===== src/rtl/paint_sched.sv =====
// paint_sched: expands each brush position into a square of frame-buffer pixel writes.
// Define PAINT_CLEAR_EN to turn size code 3'b111 into a whole-canvas clear command.
module paint_sched #(
    parameter int WIDTH  = 160,
    parameter int HEIGHT = 120,
    parameter int AW     = 15
) (
    input  logic          clk,
    input  logic          reset,
    input  logic          updateConfig,
    input  logic          updatePosition,
    input  logic          brushUpdate,
    input  logic [7:0]    x,
    input  logic [7:0]    y,
    input  logic [2:0]    newColorUpdate,
    input  logic          wrGnt,
    output logic          wrReq,
    output logic [AW-1:0] waddr,
    output logic [2:0]    wdata,
    output logic          busy,
    output logic          dropped,
    output logic [1:0]    dbg_state
);

    // Handshake: wrReq/waddr/wdata stay constant until a cycle with wrReq & wrGnt,
    // and the write is taken at the rising edge closing that cycle.
    localparam logic [1:0] S_IDLE  = 2'd0;
    localparam logic [1:0] S_PAINT = 2'd1;
`ifdef PAINT_CLEAR_EN
    localparam logic [1:0]    S_CLEAR   = 2'd2;
    localparam logic [AW-1:0] LAST_ADDR = AW'(WIDTH * HEIGHT - 1);
`endif
    localparam logic [9:0] W10 = 10'(WIDTH);
    localparam logic [9:0] H10 = 10'(HEIGHT);

    logic [1:0]    state;
    logic [2:0]    size, color, sr, scol;
    logic          pv;
    logic [7:0]    px, py, cx, cy;
    logic [3:0]    dx, dy;
    logic [9:0]    col, row;
    logic [AW-1:0] pix_addr;
    logic          inb, adv, row_end, last_px, free, start_new;
    logic          clr_cmd, clr_done;
    logic [7:0]    nx, ny;

`ifdef PAINT_CLEAR_EN
    logic          clr_req, clr_go;
    logic [AW-1:0] caddr;
    assign clr_cmd  = updateConfig & brushUpdate & (newColorUpdate == 3'b111);
    assign clr_done = (state == S_CLEAR) & wrGnt & (caddr == LAST_ADDR);
    assign clr_go   = clr_req | clr_cmd;
`else
    assign clr_cmd  = 1'b0;
    assign clr_done = 1'b0;
`endif

    // Offsets are 4-bit two's complement; the 10-bit sum exposes negatives in bit 9.
    assign col      = {2'b00, cx} + {{6{dx[3]}}, dx};
    assign row      = {2'b00, cy} + {{6{dy[3]}}, dy};
    assign inb      = !col[9] && (col < W10) && !row[9] && (row < H10);
    assign pix_addr = AW'(row) * AW'(WIDTH) + AW'(col);

    assign adv       = (state == S_PAINT) && (!inb || wrGnt);
    assign row_end   = (dx == {1'b0, sr});
    assign last_px   = adv && row_end && (dy == {1'b0, sr});
    assign free      = (state == S_IDLE) || last_px || clr_done;
    assign start_new = updatePosition || pv;
    assign nx        = updatePosition ? x : px;
    assign ny        = updatePosition ? y : py;

    assign busy      = (state != S_IDLE);
    assign dbg_state = state;

    always_comb begin
        wrReq = (state == S_PAINT) && inb;
        waddr = '0;
        wdata = 3'b000;
        if (wrReq) begin
            waddr = pix_addr;
            wdata = scol;
        end
`ifdef PAINT_CLEAR_EN
        if (state == S_CLEAR) begin
            wrReq = 1'b1;
            waddr = caddr;
            wdata = 3'b000;
        end
`endif
    end

    always_ff @(posedge clk) begin
        if (reset) begin
            state   <= S_IDLE;
            size    <= 3'b000;
            color   <= 3'b111;
            pv      <= 1'b0;
            px      <= 8'd0;
            py      <= 8'd0;
            cx      <= 8'd0;
            cy      <= 8'd0;
            sr      <= 3'b000;
            scol    <= 3'b000;
            dx      <= 4'd0;
            dy      <= 4'd0;
            dropped <= 1'b0;
`ifdef PAINT_CLEAR_EN
            clr_req <= 1'b0;
            caddr   <= '0;
`endif
        end else begin
            dropped <= 1'b0;
            if (updateConfig) begin
                if (!brushUpdate)
                    color <= newColorUpdate;
                else if (!clr_cmd)
                    size <= newColorUpdate;
            end
`ifdef PAINT_CLEAR_EN
            if (clr_cmd)
                clr_req <= 1'b1;
            if (state == S_CLEAR && wrGnt)
                caddr <= caddr + AW'(1);
`endif
            if (free) begin
`ifdef PAINT_CLEAR_EN
                // A queued clear runs before any pending position.
                if (clr_go) begin
                    state   <= S_CLEAR;
                    caddr   <= '0;
                    clr_req <= 1'b0;
                    if (updatePosition) begin
                        pv      <= 1'b1;
                        px      <= x;
                        py      <= y;
                        dropped <= pv;
                    end
                end else
`endif
                if (start_new) begin
                    state   <= S_PAINT;
                    cx      <= nx;
                    cy      <= ny;
                    sr      <= size;
                    scol    <= color;
                    dx      <= 4'd0 - {1'b0, size};
                    dy      <= 4'd0 - {1'b0, size};
                    pv      <= 1'b0;
                    dropped <= updatePosition & pv;
                end else begin
                    state <= S_IDLE;
                end
            end else begin
                if (updatePosition) begin
                    pv      <= 1'b1;
                    px      <= x;
                    py      <= y;
                    dropped <= pv;
                end
                if (adv) begin
                    if (row_end) begin
                        dx <= 4'd0 - {1'b0, sr};
                        dy <= dy + 4'd1;
                    end else begin
                        dx <= dx + 4'd1;
                    end
                end
            end
        end
    end

endmodule


===== config.mk =====
export PLATFORM = ihp-sg13g2
export DESIGN_NAME = paint_sched
export DESIGN_NICKNAME = d
export VERILOG_FILES = /design/src/rtl/paint_sched.sv
export SDC_FILE = /design/constraint.sdc
export NUM_CORES = 1
export LEC_CHECK = 0
export ABC_AREA = 1
export BUFFER_PORTS_ARGS = -buffer_cell sg13g2_buf_2
export CAP_MARGIN = 40
export CORE_MARGIN = 20
export CORE_UTILIZATION = 55
export DETAILED_ROUTE_END_ITERATION = 7
export MAX_ROUTING_LAYER = Metal4
export PLACE_DENSITY_LB_ADDON = 0.2
export SYNTH_ARGS = -nofsm -noshare
export SYNTH_HDL_FRONTEND = slang
export SYNTH_SLANG_ARGS = --single-unit
export TNS_END_PERCENT = 100

===== constraint.sdc =====
create_clock -name clk -period 2.4 [get_ports clk]
set_clock_uncertainty 0.2 [all_clocks]
set_input_delay 0.24 -clock clk [delete_from_list [all_inputs] [get_ports clk]]
set_output_delay 0.24 -clock clk [all_outputs]
set_load 0.01 [all_outputs]

===== ihp-sg13g2_excerpts/config.mk =====
# Some lines of ihp-sg13g2/config.mk
# The design's config.mk overrides what is set with ?=.
export DONT_USE_CELLS += \
sg13g2_lgcp_1 \
sg13g2_sighold \
sg13g2_slgcp_1 \
sg13g2_dfrbp_2
export IO_PLACER_V ?= Metal2
export IO_PLACER_H ?= Metal3
export MIN_ROUTING_LAYER    ?= Metal2
export MAX_ROUTING_LAYER    ?= Metal5

===== ihp-sg13g2_excerpts/tech.lef =====
# Some lines of ihp-sg13g2/lef/sg13g2_tech.lef
LAYER Metal2
  TYPE ROUTING ;
  DIRECTION VERTICAL ;
  PITCH 0.48 ;
  WIDTH 0.20 ;
END Metal2
LAYER Metal3
  TYPE ROUTING ;
  DIRECTION HORIZONTAL ;
  PITCH 0.42 ;
  WIDTH 0.20 ;
END Metal3
LAYER Metal4
  TYPE ROUTING ;
  DIRECTION VERTICAL ;
  PITCH 0.48 ;
  WIDTH 0.20 ;
END Metal4
LAYER Metal5
  TYPE ROUTING ;
  DIRECTION HORIZONTAL ;
  PITCH 0.42 ;
  WIDTH 0.20 ;
END Metal5
# Some lines of ihp-sg13g2/lef/sg13g2_stdcell.lef
SITE CoreSite
  CLASS CORE ;
  SIZE 0.48 BY 3.78 ;
END CoreSite

===== ihp-sg13g2_excerpts/setRC.tcl =====
# Some lines of ihp-sg13g2/setRC.tcl
# Resistance in kohm and capacitance in pF, per um of wire. Final timing uses extracted values instead.
set_layer_rc -layer Metal2 -resistance 2.53519E-03 -capacitance 1.69121E-04
set_layer_rc -layer Metal3 -resistance 1.54329E-03 -capacitance 1.82832E-04
set_layer_rc -layer Metal4 -resistance 6.31424E-04 -capacitance 1.66454E-04
set_layer_rc -layer Metal5 -resistance 6.84051E-04 -capacitance 8.57431E-05
set_wire_rc -signal -resistance 2.07259E-03 -capacitance 1.73072E-04
set_wire_rc -clock -resistance 2.48603E-03 -capacitance 1.44812E-04

===== ihp-sg13g2_excerpts/cells.lib =====
/* Excerpt of the cell library that the flow read, with its values unchanged. Cells: for some kinds
   of gate, the type with the most instances after synthesis of run 1. It also covers part of the
   worst setup path after synthesis of run 1. Some of that path's arcs have their delay table, in
   full. Everything else is left out. */
/* ihp-sg13g2/lib/sg13g2_stdcell_typ_1p20V_25C.lib */
library (sg13g2_stdcell_typ_1p20V_25C) {
  delay_model : table_lookup;
  capacitive_load_unit (1,pf);
  leakage_power_unit : "1pW";
  time_unit : "1ns";
  voltage_unit : "1V";
  nom_temperature : 25;
  nom_voltage : 1.2;
  operating_conditions (sg13g2_stdcell_typ_1p20V_25C) {
    process : 1;
    temperature : 25;
    voltage : 1.2;
  }
  lu_table_template (TIMING_DELAY_7x7ds1) {
    variable_1 : input_net_transition;
    variable_2 : total_output_net_capacitance;
  }
  cell (sg13g2_dfrbpq_1) {
    area : 48.9888;
    cell_leakage_power : 510.516;
    pin (Q) {
      direction : "output";
      function : "IQ";
      max_capacitance : 0.3;
    }
    pin (CLK) {
      direction : "input";
      capacitance : 0.00276968;
    }
    pin (D) {
      direction : "input";
      capacitance : 0.00141962;
    }
    pin (RESET_B) {
      direction : "input";
      capacitance : 0.00508666;
    }
    ff (IQ,IQN) {
      clear : "RESET_B'";
      clocked_on : "CLK";
      next_state : "D";
    }
  }
  cell (sg13g2_inv_1) {
    area : 5.4432;
    cell_leakage_power : 63.0032;
    pin (Y) {
      direction : "output";
      function : "!(A)";
      max_capacitance : 0.3;
    }
    pin (A) {
      direction : "input";
      capacitance : 0.00286745;
    }
  }
  cell (sg13g2_nand2_1) {
    area : 7.2576;
    cell_leakage_power : 81.2456;
    pin (Y) {
      direction : "output";
      function : "!(A*B)";
      max_capacitance : 0.3;
      timing () {
        related_pin : "A";
        timing_sense : negative_unate;
        timing_type : combinational;
        cell_fall (TIMING_DELAY_7x7ds1) {
          index_1 ("0.0186, 0.0966, 0.174, 0.3294, 0.6408, 1.263, 2.5074");
          index_2 ("0.001, 0.0234, 0.039, 0.0648, 0.108, 0.18, 0.3");
          values ( \
            "0.0301493, 0.124142, 0.187883, 0.29313, 0.469409, 0.762919, 1.25192", \
            "0.0529312, 0.165599, 0.230177, 0.335584, 0.511926, 0.805905, 1.2946", \
            "0.0657727, 0.201198, 0.27019, 0.377409, 0.55381, 0.84744, 1.33675", \
            "0.083334, 0.257155, 0.338092, 0.455491, 0.636576, 0.930417, 1.41947", \
            "0.108238, 0.339725, 0.442995, 0.58445, 0.789091, 1.09727, 1.58804", \
            "0.142924, 0.458353, 0.594399, 0.778627, 1.03151, 1.38982, 1.91688", \
            "0.191579, 0.617376, 0.80621, 1.05328, 1.38733, 1.84044, 2.47157" \
          );
        }
      }
    }
    pin (A) {
      direction : "input";
      capacitance : 0.00288593;
    }
    pin (B) {
      direction : "input";
      capacitance : 0.00297812;
    }
  }
  cell (sg13g2_nor2_1) {
    area : 7.2576;
    cell_leakage_power : 82.9235;
    pin (Y) {
      direction : "output";
      function : "!(A+B)";
      max_capacitance : 0.3;
    }
    pin (A) {
      direction : "input";
      capacitance : 0.00304068;
    }
    pin (B) {
      direction : "input";
      capacitance : 0.00291906;
    }
  }
  cell (sg13g2_nor2b_2) {
    area : 12.7008;
    pin (Y) {
      direction : "output";
      function : "!(A+!B_N)";
      max_capacitance : 0.6;
      timing () {
        related_pin : "B_N";
        timing_sense : positive_unate;
        timing_type : combinational;
        cell_rise (TIMING_DELAY_7x7ds1) {
          index_1 ("0.0186, 0.0966, 0.174, 0.3294, 0.6408, 1.263, 2.5074");
          index_2 ("0.001, 0.0468, 0.078, 0.1296, 0.216, 0.36, 0.6");
          values ( \
            "0.0785573, 0.213982, 0.30378, 0.452294, 0.700361, 1.11411, 1.80351", \
            "0.116584, 0.252127, 0.34221, 0.490906, 0.739416, 1.15316, 1.84362", \
            "0.14183, 0.278166, 0.368214, 0.51686, 0.765546, 1.17908, 1.86885", \
            "0.178896, 0.316831, 0.406917, 0.555457, 0.803968, 1.21797, 1.90772", \
            "0.230183, 0.372619, 0.462722, 0.611102, 0.859727, 1.27363, 1.96328", \
            "0.299348, 0.451771, 0.541562, 0.690273, 0.938432, 1.35275, 2.04218", \
            "0.39223, 0.563752, 0.653312, 0.801278, 1.05065, 1.46385, 2.15312" \
          );
        }
      }
    }
    pin (A) {
      direction : "input";
      capacitance : 0.00567165;
    }
    pin (B_N) {
      direction : "input";
      capacitance : 0.00268047;
    }
  }
  cell (sg13g2_o21ai_1) {
    area : 9.072;
    cell_leakage_power : 126.64;
    pin (Y) {
      direction : "output";
      function : "!((A1+A2)*B1)";
      max_capacitance : 0.3;
    }
    pin (A1) {
      direction : "input";
      capacitance : 0.00337155;
    }
    pin (A2) {
      direction : "input";
      capacitance : 0.0033406;
    }
    pin (B1) {
      direction : "input";
      capacitance : 0.00320963;
    }
  }
}

Use of the excerpt's cells after synthesis of run 1.
Cells by type: nand2_1 (count 100, total area 725.8 um^2); o21ai_1 (count 78, total area 707.6 um^2); inv_1 (count 76, total area 413.7 um^2); dfrbpq_1 (count 55, total area 2694.4 um^2); nor2_1 (count 50, total area 362.9 um^2); nor2b_2 (count 3, total area 38.1 um^2); other types (32) (count 239, total area 2826.8 um^2); total (count 601, total area 7769.2 um^2).

Slew, load and delay along the worst setup path after synthesis of run 1. Ideal clock, no wire load.

Kind: reg-to-output. Launch clock arrival: 0.0000 ns.

Arc by arc: dfrbpq_1 (arc CLK to Q, edges rise to rise, input slew 0.0000 ns, fanout 1, output load 0.0087 pF, arc delay 0.1698 ns, arrival at the output 0.1698 ns); buf_8 (arc A to X, edges rise to rise, input slew 0.0467 ns, fanout 6, output load 0.0240 pF, arc delay 0.0786 ns, arrival at the output 0.2483 ns); nand2_2 (arc A to Y, edges rise to fall, input slew 0.0267 ns, fanout 2, output load 0.0090 pF, arc delay 0.0478 ns, arrival at the output 0.2961 ns); o21ai_1 (arc A1 to Y, edges fall to rise, input slew 0.0434 ns, fanout 2, output load 0.0109 pF, arc delay 0.1457 ns, arrival at the output 0.4418 ns); nand2_2 (arc A to Y, edges rise to fall, input slew 0.1438 ns, fanout 1, output load 0.0055 pF, arc delay 0.0692 ns, arrival at the output 0.5110 ns); nand2_2 (arc A to Y, edges fall to rise, input slew 0.0503 ns, fanout 3, output load 0.0138 pF, arc delay 0.0492 ns, arrival at the output 0.5603 ns); nand3_1 (arc A to Y, edges rise to fall, input slew 0.0467 ns, fanout 2, output load 0.0083 pF, arc delay 0.0991 ns, arrival at the output 0.6594 ns); nand2_2 (arc A to Y, edges fall to rise, input slew 0.1056 ns, fanout 2, output load 0.0058 pF, arc delay 0.0499 ns, arrival at the output 0.7093 ns); nand2_1 (arc A to Y, edges rise to fall, input slew 0.0390 ns, fanout 1, output load 0.0055 pF, arc delay 0.0560 ns, arrival at the output 0.7653 ns); nand2_2 (arc A to Y, edges fall to rise, input slew 0.0510 ns, fanout 4, output load 0.0153 pF, arc delay 0.0519 ns, arrival at the output 0.8171 ns); inv_2 (arc A to Y, edges rise to fall, input slew 0.0542 ns, fanout 4, output load 0.0114 pF, arc delay 0.0404 ns, arrival at the output 0.8576 ns); nand2_1 (arc A to Y, edges fall to rise, input slew 0.0295 ns, fanout 2, output load 0.0060 pF, arc delay 0.0407 ns, arrival at the output 0.8982 ns); nand2_1 (arc A to Y, edges rise to fall, input slew 0.0420 ns, fanout 1, output load 0.0028 pF, arc delay 0.0452 ns, arrival at the output 0.9434 ns); nand2_1 (arc A to Y, edges fall to rise, input slew 0.0333 ns, fanout 3, output load 0.0091 pF, arc delay 0.0514 ns, arrival at the output 0.9948 ns); nand2_1 (arc B to Y, edges rise to fall, input slew 0.0527 ns, fanout 3, output load 0.0110 pF, arc delay 0.0900 ns, arrival at the output 1.0848 ns); nor2_1 (arc B to Y, edges fall to rise, input slew 0.0766 ns, fanout 1, output load 0.0058 pF, arc delay 0.0830 ns, arrival at the output 1.1678 ns); nor2b_2 (arc A to Y, edges rise to fall, input slew 0.0762 ns, fanout 2, output load 0.0079 pF, arc delay 0.0457 ns, arrival at the output 1.2136 ns); nor2_1 (arc B to Y, edges fall to rise, input slew 0.0312 ns, fanout 1, output load 0.0058 pF, arc delay 0.0681 ns, arrival at the output 1.2817 ns); nor2b_2 (arc A to Y, edges rise to fall, input slew 0.0718 ns, fanout 2, output load 0.0079 pF, arc delay 0.0444 ns, arrival at the output 1.3261 ns); xnor2_1 (arc B to Y, edges fall to rise, input slew 0.0320 ns, fanout 2, output load 0.0057 pF, arc delay 0.0804 ns, arrival at the output 1.4065 ns); nor2b_2 (arc B_N to Y, edges rise to rise, input slew 0.0823 ns, fanout 3, output load 0.0117 pF, arc delay 0.1412 ns, arrival at the output 1.5478 ns); nand2_2 (arc A to Y, edges rise to fall, input slew 0.0792 ns, fanout 2, output load 0.0059 pF, arc delay 0.0564 ns, arrival at the output 1.6042 ns); a21oi_1 (arc A1 to Y, edges fall to rise, input slew 0.0411 ns, fanout 1, output load 0.0100 pF, arc delay 0.1081 ns, arrival at the output 1.7123 ns).

Data arrival time: 1.7123 ns. Data required time: 1.9600 ns. Path slack: 0.2477 ns.

==> impl_results.md, run 1 <==
* Status: finished with violations
* Violated checks: negative setup slack
* Pwr per Cell Area at 289 nW/um^2
* Relative slew slack at 0.896
* Combinational share of power at 0.384
* Final hold vios at 0
* Worst Path Buf+Inv at 2
* Final count of pins violating max slew at 0
* R2R depth at 23
* TritonRoute pass-1 iters at 5
* Initial Util at 0.578
* Register area at about 2700 sq um
* Worst Hold End: size[0]
* Initial antenna violation count at 0
* GRT Util Overall at 0.101
* Reg2reg end: cx[4]
* Synth Area per Inst at 12.9 sq um
* I/O pins at 48
* CP top delay family: simple AND/OR/NAND/NOR gates
* CP required at 1.96 ns
* Area growth syn-to-layout at 24.9%
* Cells on Worst Hold Path at 3
* P_sw at 0.000826 W
* Slowest-stage cell, CP: dfrbpq_2
* Hpwl dp at 10900 microns
* # DRC at 0
* Synth Flop Type: dfrbpq_1
* Worst-path clk slew at 0.05 ns
* Area occupied by multi-input gates at 4210 sq um
* Max-fanout violation count at 0
* Worst-path cell chain: nand2_2 > o21ai_1 > nand2_2 > nand2_2 > nand3_1 > nand3_1 > nand2_2 > inv_4 > nand2_2 > nand2_2 > nand2_2 > nand2_2 > nor2_2 > nor2b_2 > nor2_2 > nor2b_2 > xnor2_1 > nor2b_2 > nand2_2 > nand2_1 > nor2_1 > buf_2
* Fmax at 0.402 GHz
* Post-Route WL at approximately 15000 microns
* Dominant cells by area after synthesis: dfrbpq_1, nand2_1, o21ai_1
* First-pass GRT wire length at 22100 microns
* Synth area leader: dfrbpq_1
* Later-pin clock latency in the skew report at 0.24 ns
* Synth Register Bits at 55
* PortBufs at 46
* Core Footprint at 13400 sq um
* DIE HEIGHT at 159 microns
* CTS Buffer Depth at 2
* Crit. Startpoint: dy[0]
* Clock sink count at 55
* Final ANT Viol Nets at 0
* Int Pwr at 0.00198 W
* Clock root buffer: buf_4
* Max stage delay on crit path at 0.20 ns
* GR Overflow Total at 0
* Clock share of power at 0.119
* CP Data Arrival Time at 2.04 ns
* Via count at 4214
* Share of the synthesized area in the top cell type at 0.347
* Post-layout nets at 820
* Final instance area at 9700 sq um
* HP Start: newColorUpdate[0]
* Number of H-tree levels at 3
* Maxcap violations at 0
* Vias in the first global route at 4012
* Global placer's final weighted congestion at about 0.65
* TNS Setup at -0.629 ns
* Pre-CTS setup slack at -0.0210 ns
* Netlist Area Pre-Place at roughly 7800 sq um
* Crit path top cell by count: nand2_2
* Final setup violation count at 23
* Synth unique cells at 38
* Worst r2r src: cx[0]
* Synth Warn # at 1
* Most frequent cell after synthesis: nand2_1
* Peak supply drop at 5.98 mV
* Syn Inst Count at 601
* Final setup margin at -0.0847 ns
* Iter 0 DRT Violations at 306
* Largest net degree at the start of global routing at 9
* Tightest Pin Transition at ~0.26 ns
* Hold crit path type: input pin to register
* Cell Area, Placed at 8300 sq um
* Startpoint class of the critical path: register
* Setup slack, reg-to-reg at -0.05 ns
* Setup Crit Path Kind: register to output pin
* Critical path capture point type: output pin
* Leak at 301 nW
* DIE WIDTH at 159 microns
* Sequential area share after synthesis at 0.347
* Final period utilization at 1.04
* Share of layout cells above drive strength 1 at 0.248
* Sw Share at 0.294
* # fillers at 632
* Most common library cells after synthesis: nand2_1, o21ai_1, inv_1, dfrbpq_1, nor2_1
* Total CTS buffers at 9
* Sequential power share at 0.496
* Min cycle time layout at 2.48 ns
* Antenna diode count at 0
* Unrepaired setup endpoints after global routing: true
* Tap cells at 0
* Die area at 25200 sq um
* CTS tree: done
* Power, Total at 0.00281 W
* Row count at 30
* Wire per inst at about 18 microns
* Vias per inst at 5.31
* CP max FO at 3
[sequential cells by signal (all words and copies together) (netlist names)]
register and cells:
px 8, cy 8, dy 4, sr 3, size 3, dbg_state 1, py 8, pv 1
cx 8, dropped 1, color 3, dx 4, scol 3
[metal layers]
layer / GRT usage / wire, microns
Metal2: 0.186 / 8010
Metal3: 0.112 / 6000
Metal4: 0 / 541
Metal5: - / 0
[layout make-up]
class,count,share of cell area
clock buffers,9,0.0135
clock inverters,1,0.000561
inverters,80,0.0466
multi-input cells,430,0.434
flip-flops and latches,55,0.280
tie cells,56,0.0419
repair buffers,163,0.184
[power groups by stage]
stage / Sequential [W] / Combinational [W] / Clock (W)
after CTS: 0.00139 / 0.000903 / 0.000345
after detailed placement: 0.00141 / 0.000814 / 0
final: 0.00139 / 0.00108 / 0.000335
after global placement: 0.00141 / 0.000793 / 0
after floorplan: 0.00139 / 0.000706 / 0
after global routing: 0.00140 / 0.00119 / 0.000373
[how the worst max path moves through the flow]
stage	end	slack [ns]	cells after the start
floorplan	waddr[14]	0.25	22
global placement	waddr[14]	0.11	17
detailed placement	waddr[14]	-0.02	22
CTS	waddr[13]	-0.09	22
global route	waddr[13]	-0.30	22
finish	waddr[13]	-0.08	22
[tightest hold or removal path, stage by stage]
cell	delay [ns]
buf_2	0.07
o21ai_1	0.09
a21oi_1	0.03
[placed cells by master (no fill, tap or decap), drive strengths merged]
cell type    instances
xnor2               10
dlygate4sd3          2
a21o                 1
a22oi                1
nor2                53
and2                 5
nand3b               3
nor2b                9
nor3                10
or2                  2
nand3               34
inv                 81
buf                170
nand2              123
and4                 1
nand4                5
and3                 3
o21ai               78
tiehi               55
nand2b               9
dfrbpq              55
a21oi               61
or4                  1
nor4                 1
tielo                1
xor2                20
[per-stage QoR]
step                std cells  hold WS, ns  utilization
floorplan                 655       0.0650            -
global placement          709       0.0803        0.618
detailed placement        709       0.0886        0.618
CTS                       752       0.0111        0.654
global route              794      0.00783        0.722
finish                    794       0.0223        0.722
[kinds of logic (layout without fill, tap and decap cells)]
family | after synthesis | after routing | share of synthesized area
and+or+nand+nor | 259 | 259 | 0.284
AOI/OAI and AO/OA | 141 | 141 | 0.174
buffers and inverters | 114 | 253 | 0.137
DFF | 55 | 55 | 0.347
xor gates and xnor gates | 30 | 30 | 0.0560
other | 2 | 56 | 0.00187
[repair_timing]
item | in CTS | in global routing
setup endpoints to repair | 17 | 66
pin swaps | 14 | 30
gates resized for setup | 30 | 89
hold buffers | 1 | 1
setup buffers | 32 | 45
endpoints found under the hold margin | 3 | 1
No activity file was read; power rests on OpenSTA's default activity.
==> inputs of run 2 (changes only) <==
- clock period: 2.4 -> 3.1 ns (I/O delays scaled with it)
==> run 2 against run 1 <==
  * The run now ends clean
  * Worst setup slack gained 0.42 ns
  * First-iteration DRC count shrank 38%
  * Clock power down 23%
  * Via count is 8.1% lower
  * Wire length decreased by 12%
  * Sequential power decreased by 22%
  * Global-route usage shrank 0.47 points
  * Utilization decreased by 10 points
  * Sequential share of layout area increased by 4.5 points
  * Die area is the same
  * Critical endpoint is now waddr[14]
  * Largest cell class unchanged
  * Highest routed layer unchanged
==> impl_results.md, run 2 (synthesis results as in run 1) <==
* Worst Path Buf+Inv at 1
* DIE WIDTH at between 150 and 200 microns
* Post-CTS Setup Bufs at 0
* Number of H-tree levels at 3
* Worst-path cell chain: nand2_2 > o21ai_1 > nand2_2 > nand2_2 > xor2_1 > xnor2_1 > nor2b_1 > a21oi_2 > nor2_1 > nor2b_2 > nor2_1 > nor2b_2 > xnor2_1 > nor2b_2 > nand2_2 > a21oi_1 > buf_2
* GR Overflow Total at 0
* Hold Buf Count CTS at 0
* Clock root buffer: buf_4
* Final period utilization at 0.893
* Most frequent cells in the layout: nand2_1, o21ai_1, inv_1
* CP Data Arrival Time at ~2.3 ns
* Status: finished clean
* Startpoint class of the critical path: register
* Post-layout nets at ~730
* CTS Buffer Depth at 2
* Vias in the first global route at 3894
* Critical path capture point type: output pin
* Post-route Metal2 wirelength at around 6700 microns
* Initial Util at 0.578
* Resized Gates After CTS at 0
* # DRC at 0
* TritonRoute pass-1 iters at 4
* Relative slew slack at 0.896
* Min cycle time layout at approximately 2.8 ns
* Tap cells at 0
* CP required at ~2.6 ns
* Vias per inst at 5.48
* Post-Route WL at 12800 microns
* Share of layout cells above drive strength 1 at 0.156
* Unrepaired setup endpoints after global routing: false
* Iter 0 DRT Violations at 190
* Routed wl Metal4 at 329 microns
* Tightest Pin Transition at 0.261 ns
* Max stage delay on crit path at around 0.26 ns
* Metal3 routed WL at 5770 microns
* Core Footprint at 13400 sq um
* GRT Util Overall at 0.0960
* Largest net degree at the start of global routing at 9
* Max-fanout violation count at 0
* # fillers at ~750
* Later-pin clock latency in the skew report at 0.23 ns
* TNS Setup at 0 ns
* Leak at 355 nW
* Peak supply drop at 3.84 mV
* Maxcap violations at 0
* Antenna diode count at 0
* CP top delay family: simple AND/OR/NAND/NOR gates
* Final hold vios at 0
* WHS at 0.0435 ns
* Final setup violation count at 0
* Clock sink count at 55
* Row count at 30
* Wire per inst at around 18 microns
* Fmax at 0.361 GHz
* Commonest non-fill, non-tap cell in the layout: nand2_1
* Setup Crit Path Kind: register to output pin
* Final ANT Viol Nets at 0
* CTS tree: done
* Crit path top cell by count: nand2_2
* Initial antenna violation count at 0
* I/O pins at between 40 and 50
* Area growth syn-to-layout at 7.01%
* Pwr per Cell Area at ~240 nW/um^2
* First-pass GRT wire length at 21300 microns
* Global placer's final weighted congestion at 0.639
* Total CTS buffers at 9
* Final count of pins violating max slew at 0
* Final instance area at 8310 sq um
* Worst-path clk slew at 0.05 ns
* Via count at 3872
* Cell Area, Placed at ~8200 sq um
* PortBufs at 46
* Slowest-stage cell, CP: dfrbpq_1
* Die area at 25200 sq um
* CP max FO at 6
* Hold crit path type: input pin to register
* Hpwl dp at 10800 microns
* DIE HEIGHT at 159 microns
-- run 2: cell count changes in the layout (fill, tap and decap cells not counted), sizes merged --
cell,previous run,this run
buf,170,85
dlygate4sd3,2,0
-- run 2: area by class of cell --
cell class	instances	area, sq um	share of cell area
clock buffers	9	131	0.0157
clock inverters	1	5.44	0.000655
inverters	80	445	0.0535
multi-input cells	430	3990	0.480
flip-flops and latches	55	2690	0.324
tie cells	56	406	0.0489
repair buffers	76	639	0.0768
-- run 2: worst paths after layout --
check | depth (start not counted) | startpoint | end | slack [ns]
setup reg to reg | 22 | dx[0] | cx[0] | 0.50
hold / removal | 2 | reset | dbg_state[0] | 0.04
hold reg to reg | 1 | pv | dropped | 0.09
setup / recovery | 17 | dy[0] | waddr[14] | 0.33
-- run 2: metrics by stage --
stage / worst slack (ns) / std cells / total power (W) / utilization
global placement: 0.476 / 697 / 0.00169 / 0.608
global route: 0.0243 / 707 / 0.00207 / 0.618
finish: 0.333 / 707 / 0.00195 / 0.618
detailed placement: 0.439 / 697 / 0.00171 / 0.608
CTS: 0.160 / 707 / 0.00196 / 0.618
floorplan: 0.878 / 655 / 0.00162 / -
-- run 2: report_power, final --
group | switching [W] | internal (W) | total (W)
Sequential | 0.0000416 | 0.00104 | 0.00108
Combinational | 0.000370 | 0.000245 | 0.000615
Clock | 0.000148 | 0.000108 | 0.000257
-- run 2: worst reg2reg max path, stage by stage, from the launching register on --
cell and delay (ns):
dfrbpq_1 0.27, nand2_2 0.08, o21ai_1 0.14, nand2_2 0.09, nand2_2 0.05, nand2_1 0.06, nand2_2 0.05, nand2_2 0.06
nand2_2 0.04, nand2_1 0.05, nand2_1 0.04, nand2_1 0.09, o21ai_1 0.07, nand2_1 0.09, nor3_2 0.13, nand2b_2 0.09
nand3_1 0.07, nand2_2 0.12, nand2b_2 0.08, buf_1 0.16, buf_1 0.20, buf_1 0.17, a21oi_1 0.09
-- run 2: metal layers --
| layer | share of wire | track usage |
|---|---|---|
| Metal2 | 0.52 | 0.171 |
| Metal3 | 0.45 | 0.112 |
| Metal4 | 0.026 | 0.000179 |
| Metal5 | 0 | - |
==> inputs of run 3 (changes only) <==
- CTS_BUF_LIST: default -> sg13g2_buf_8
- SKIP_LAST_GASP: default -> 1
- clock period: 3.1 -> 2.9 ns (I/O delays scaled with it)
==> run 3 against run 2 <==
  * Hold slack improved by 0.046 ns
  * Cell count increased by 0.85%
  * Clock power increased by 57%
  * Largest power group unchanged
  * First-iteration DRC count increased by 13%
  * Non-clock buffer count increased by 6
  * Die area unchanged
  * Flip-flop and latch count unchanged
  * Global-route usage increased by 0.11 points
==> impl_results.md, run 3 (synthesis results as in run 1) <==
* Area growth syn-to-layout at 8.80%
* TritonRoute pass-1 iters at 4
* DIE HEIGHT at roughly 160 microns
* Peak supply drop at between 3 and 4 mV
* Clock sink count at 55
* CTS Buffer Depth at 2
* Tightest Pin Transition at 0.228 ns
* Row count at 30
* Final period utilization at 0.911
* Die area at 25200 sq um
* Min cycle time layout at 2.64 ns
* PortBufs at 46
* Relative slew slack at 0.909
* Share of layout cells above drive strength 1 at 0.163
* Final hold vios at 0
* Via count at 3929
* Later-pin clock latency in the skew report at 0.17 ns
* Hpwl dp at 11000 microns
* Core Footprint at 13400 sq um
* Tap cells at 0
* Total CTS buffers at 9
* Worst-path clk slew at 0.03 ns
* Pwr per Cell Area at 264 nW/um^2
* # fillers at around 750
* Cell count after placement at 701
* CP Data Arrival Time at between 2 and 2.5 ns
* Post-layout nets at 739
* Antenna diode count at 0
* I/O pins at 48
* DIE WIDTH at 159 microns
* CTS tree: done
* GR Overflow Total at 0
* Layout Cells excl Fill at between 700 and 800
* GRT Util Overall at 0.0971
* Startpoint class of the critical path: register
* Number of H-tree levels at 3
* Hold crit path type: register to register
* CP required at 2.41 ns
* Unrepaired setup endpoints after global routing: false
* Maxcap violations at 0
* Leak at 348 nW
* Critical path capture point type: output pin
* Clock root buffer: buf_8
* Vias per inst at roughly 5.5
* Final ANT Viol Nets at 0
* Wire per inst at 18.4 microns
* Final count of pins violating max slew at 0
* First-pass GRT wire length at approximately 21000 microns
* TNS Setup at 0 ns
* Max-fanout violation count at 0
* Largest net degree at the start of global routing at 9
* CP max FO at 5
* Iter 0 DRT Violations at 215
* Fmax at 0.379 GHz
* Global placer's final weighted congestion at 0.642
* Initial antenna violation count at 0
* Final setup violation count at 0
* Initial Util at 0.578
* Hold Buf Count CTS at 0
* Vias in the first global route at 3745
* Most frequent cells in the layout: nand2_1, o21ai_1, inv_1
* Post-Route WL at 13100 microns
* Setup Crit Path Kind: register to output pin
* Commonest non-fill, non-tap cell in the layout: nand2_1
* # DRC at 0
* Status: finished clean
-- run 3: changes by cell type in the layout (fill, tap and decap cells not counted), sizes merged --
cell | before | now
buf | 85 | 91
-- run 3: report_power, final --
part           switching (W)  internal (W)  total [W]
Clock               0.000174      0.000230   0.000404
Combinational       0.000399      0.000265   0.000665
Sequential         0.0000443       0.00112    0.00116
Total               0.000617       0.00161    0.00223
-- run 3: worst paths after layout --
check / startpoint / endpoint / slack, ns / cells after the start
max: dy[2] / waddr[14] / 0.26 / 20
min reg2reg: pv / dropped / 0.09 / 1
max reg2reg: cx[0] / cy[6] / 0.41 / 22
min: pv / dropped / 0.09 / 1
-- run 3: worst max-delay path, cell delays in order, from the launching register on --
cell and delay, ns:
dfrbpq_1 0.26, xor2_1 0.20, nand2_2 0.08, nand2_2 0.06
nand3_1 0.14, nand3_1 0.08, nand2_2 0.09, inv_2 0.05
nand2_1 0.07, nand2_1 0.05, nand2_1 0.08, nand2_1 0.10
nor2_2 0.05, nor2b_2 0.06, nor2_1 0.05, nor2b_2 0.07
xnor2_1 0.10, nor2b_2 0.15, nand2_2 0.06, a21oi_1 0.08
buf_2 0.10
-- run 3: area by class of cell --
type / count / area [sq um] / share of cell area
inverter: 80 / 445 / 0.0526
sequential: 55 / 2700 / 0.319
clock buffer: 9 / 212 / 0.0251
clock inverter: 1 / 5.44 / 0.000644
multi-input combinational: 430 / 4000 / 0.473
timing repair buffer: 82 / 684 / 0.0809
tie: 56 / 406 / 0.0481
-- run 3: what timing repair did --
item	4_1_cts	5_1_grt
endpoints found under the setup margin	0	11
setup buffers	0	2
resized for setup	0	7
-- run 3: metrics by stage --
stage	instance area (sq um)	total power [W]	worst slack (ns)	hold slack, ns	utilization
4_1_cts	8420	0.00224	0.0604	0.0817	0.626
6_report	8450	0.00223	0.258	0.0893	0.629
3_5_place_dp	8200	0.00183	0.274	0.0782	0.610
5_1_grt	8450	0.00236	0.00454	0.0862	0.629
2_1_floorplan	8160	0.00173	0.698	0.0650	-
3_3_place_gp	8200	0.00181	0.373	0.0737	0.610
-- run 3: routing by layer --
| layer | vias to the layer above | part of all wire | GRT usage | wire length [microns] |
|---|---|---|---|---|
| Metal5 | - | 0 | - | 0 |
| Metal1 | 2137 | - | - | - |
| Metal4 | 0 | 0.028 | 0 | 370 |
| Metal3 | 83 | 0.45 | 0.114 | 5960 |
| Metal2 | 1709 | 0.52 | 0.173 | 6810 |
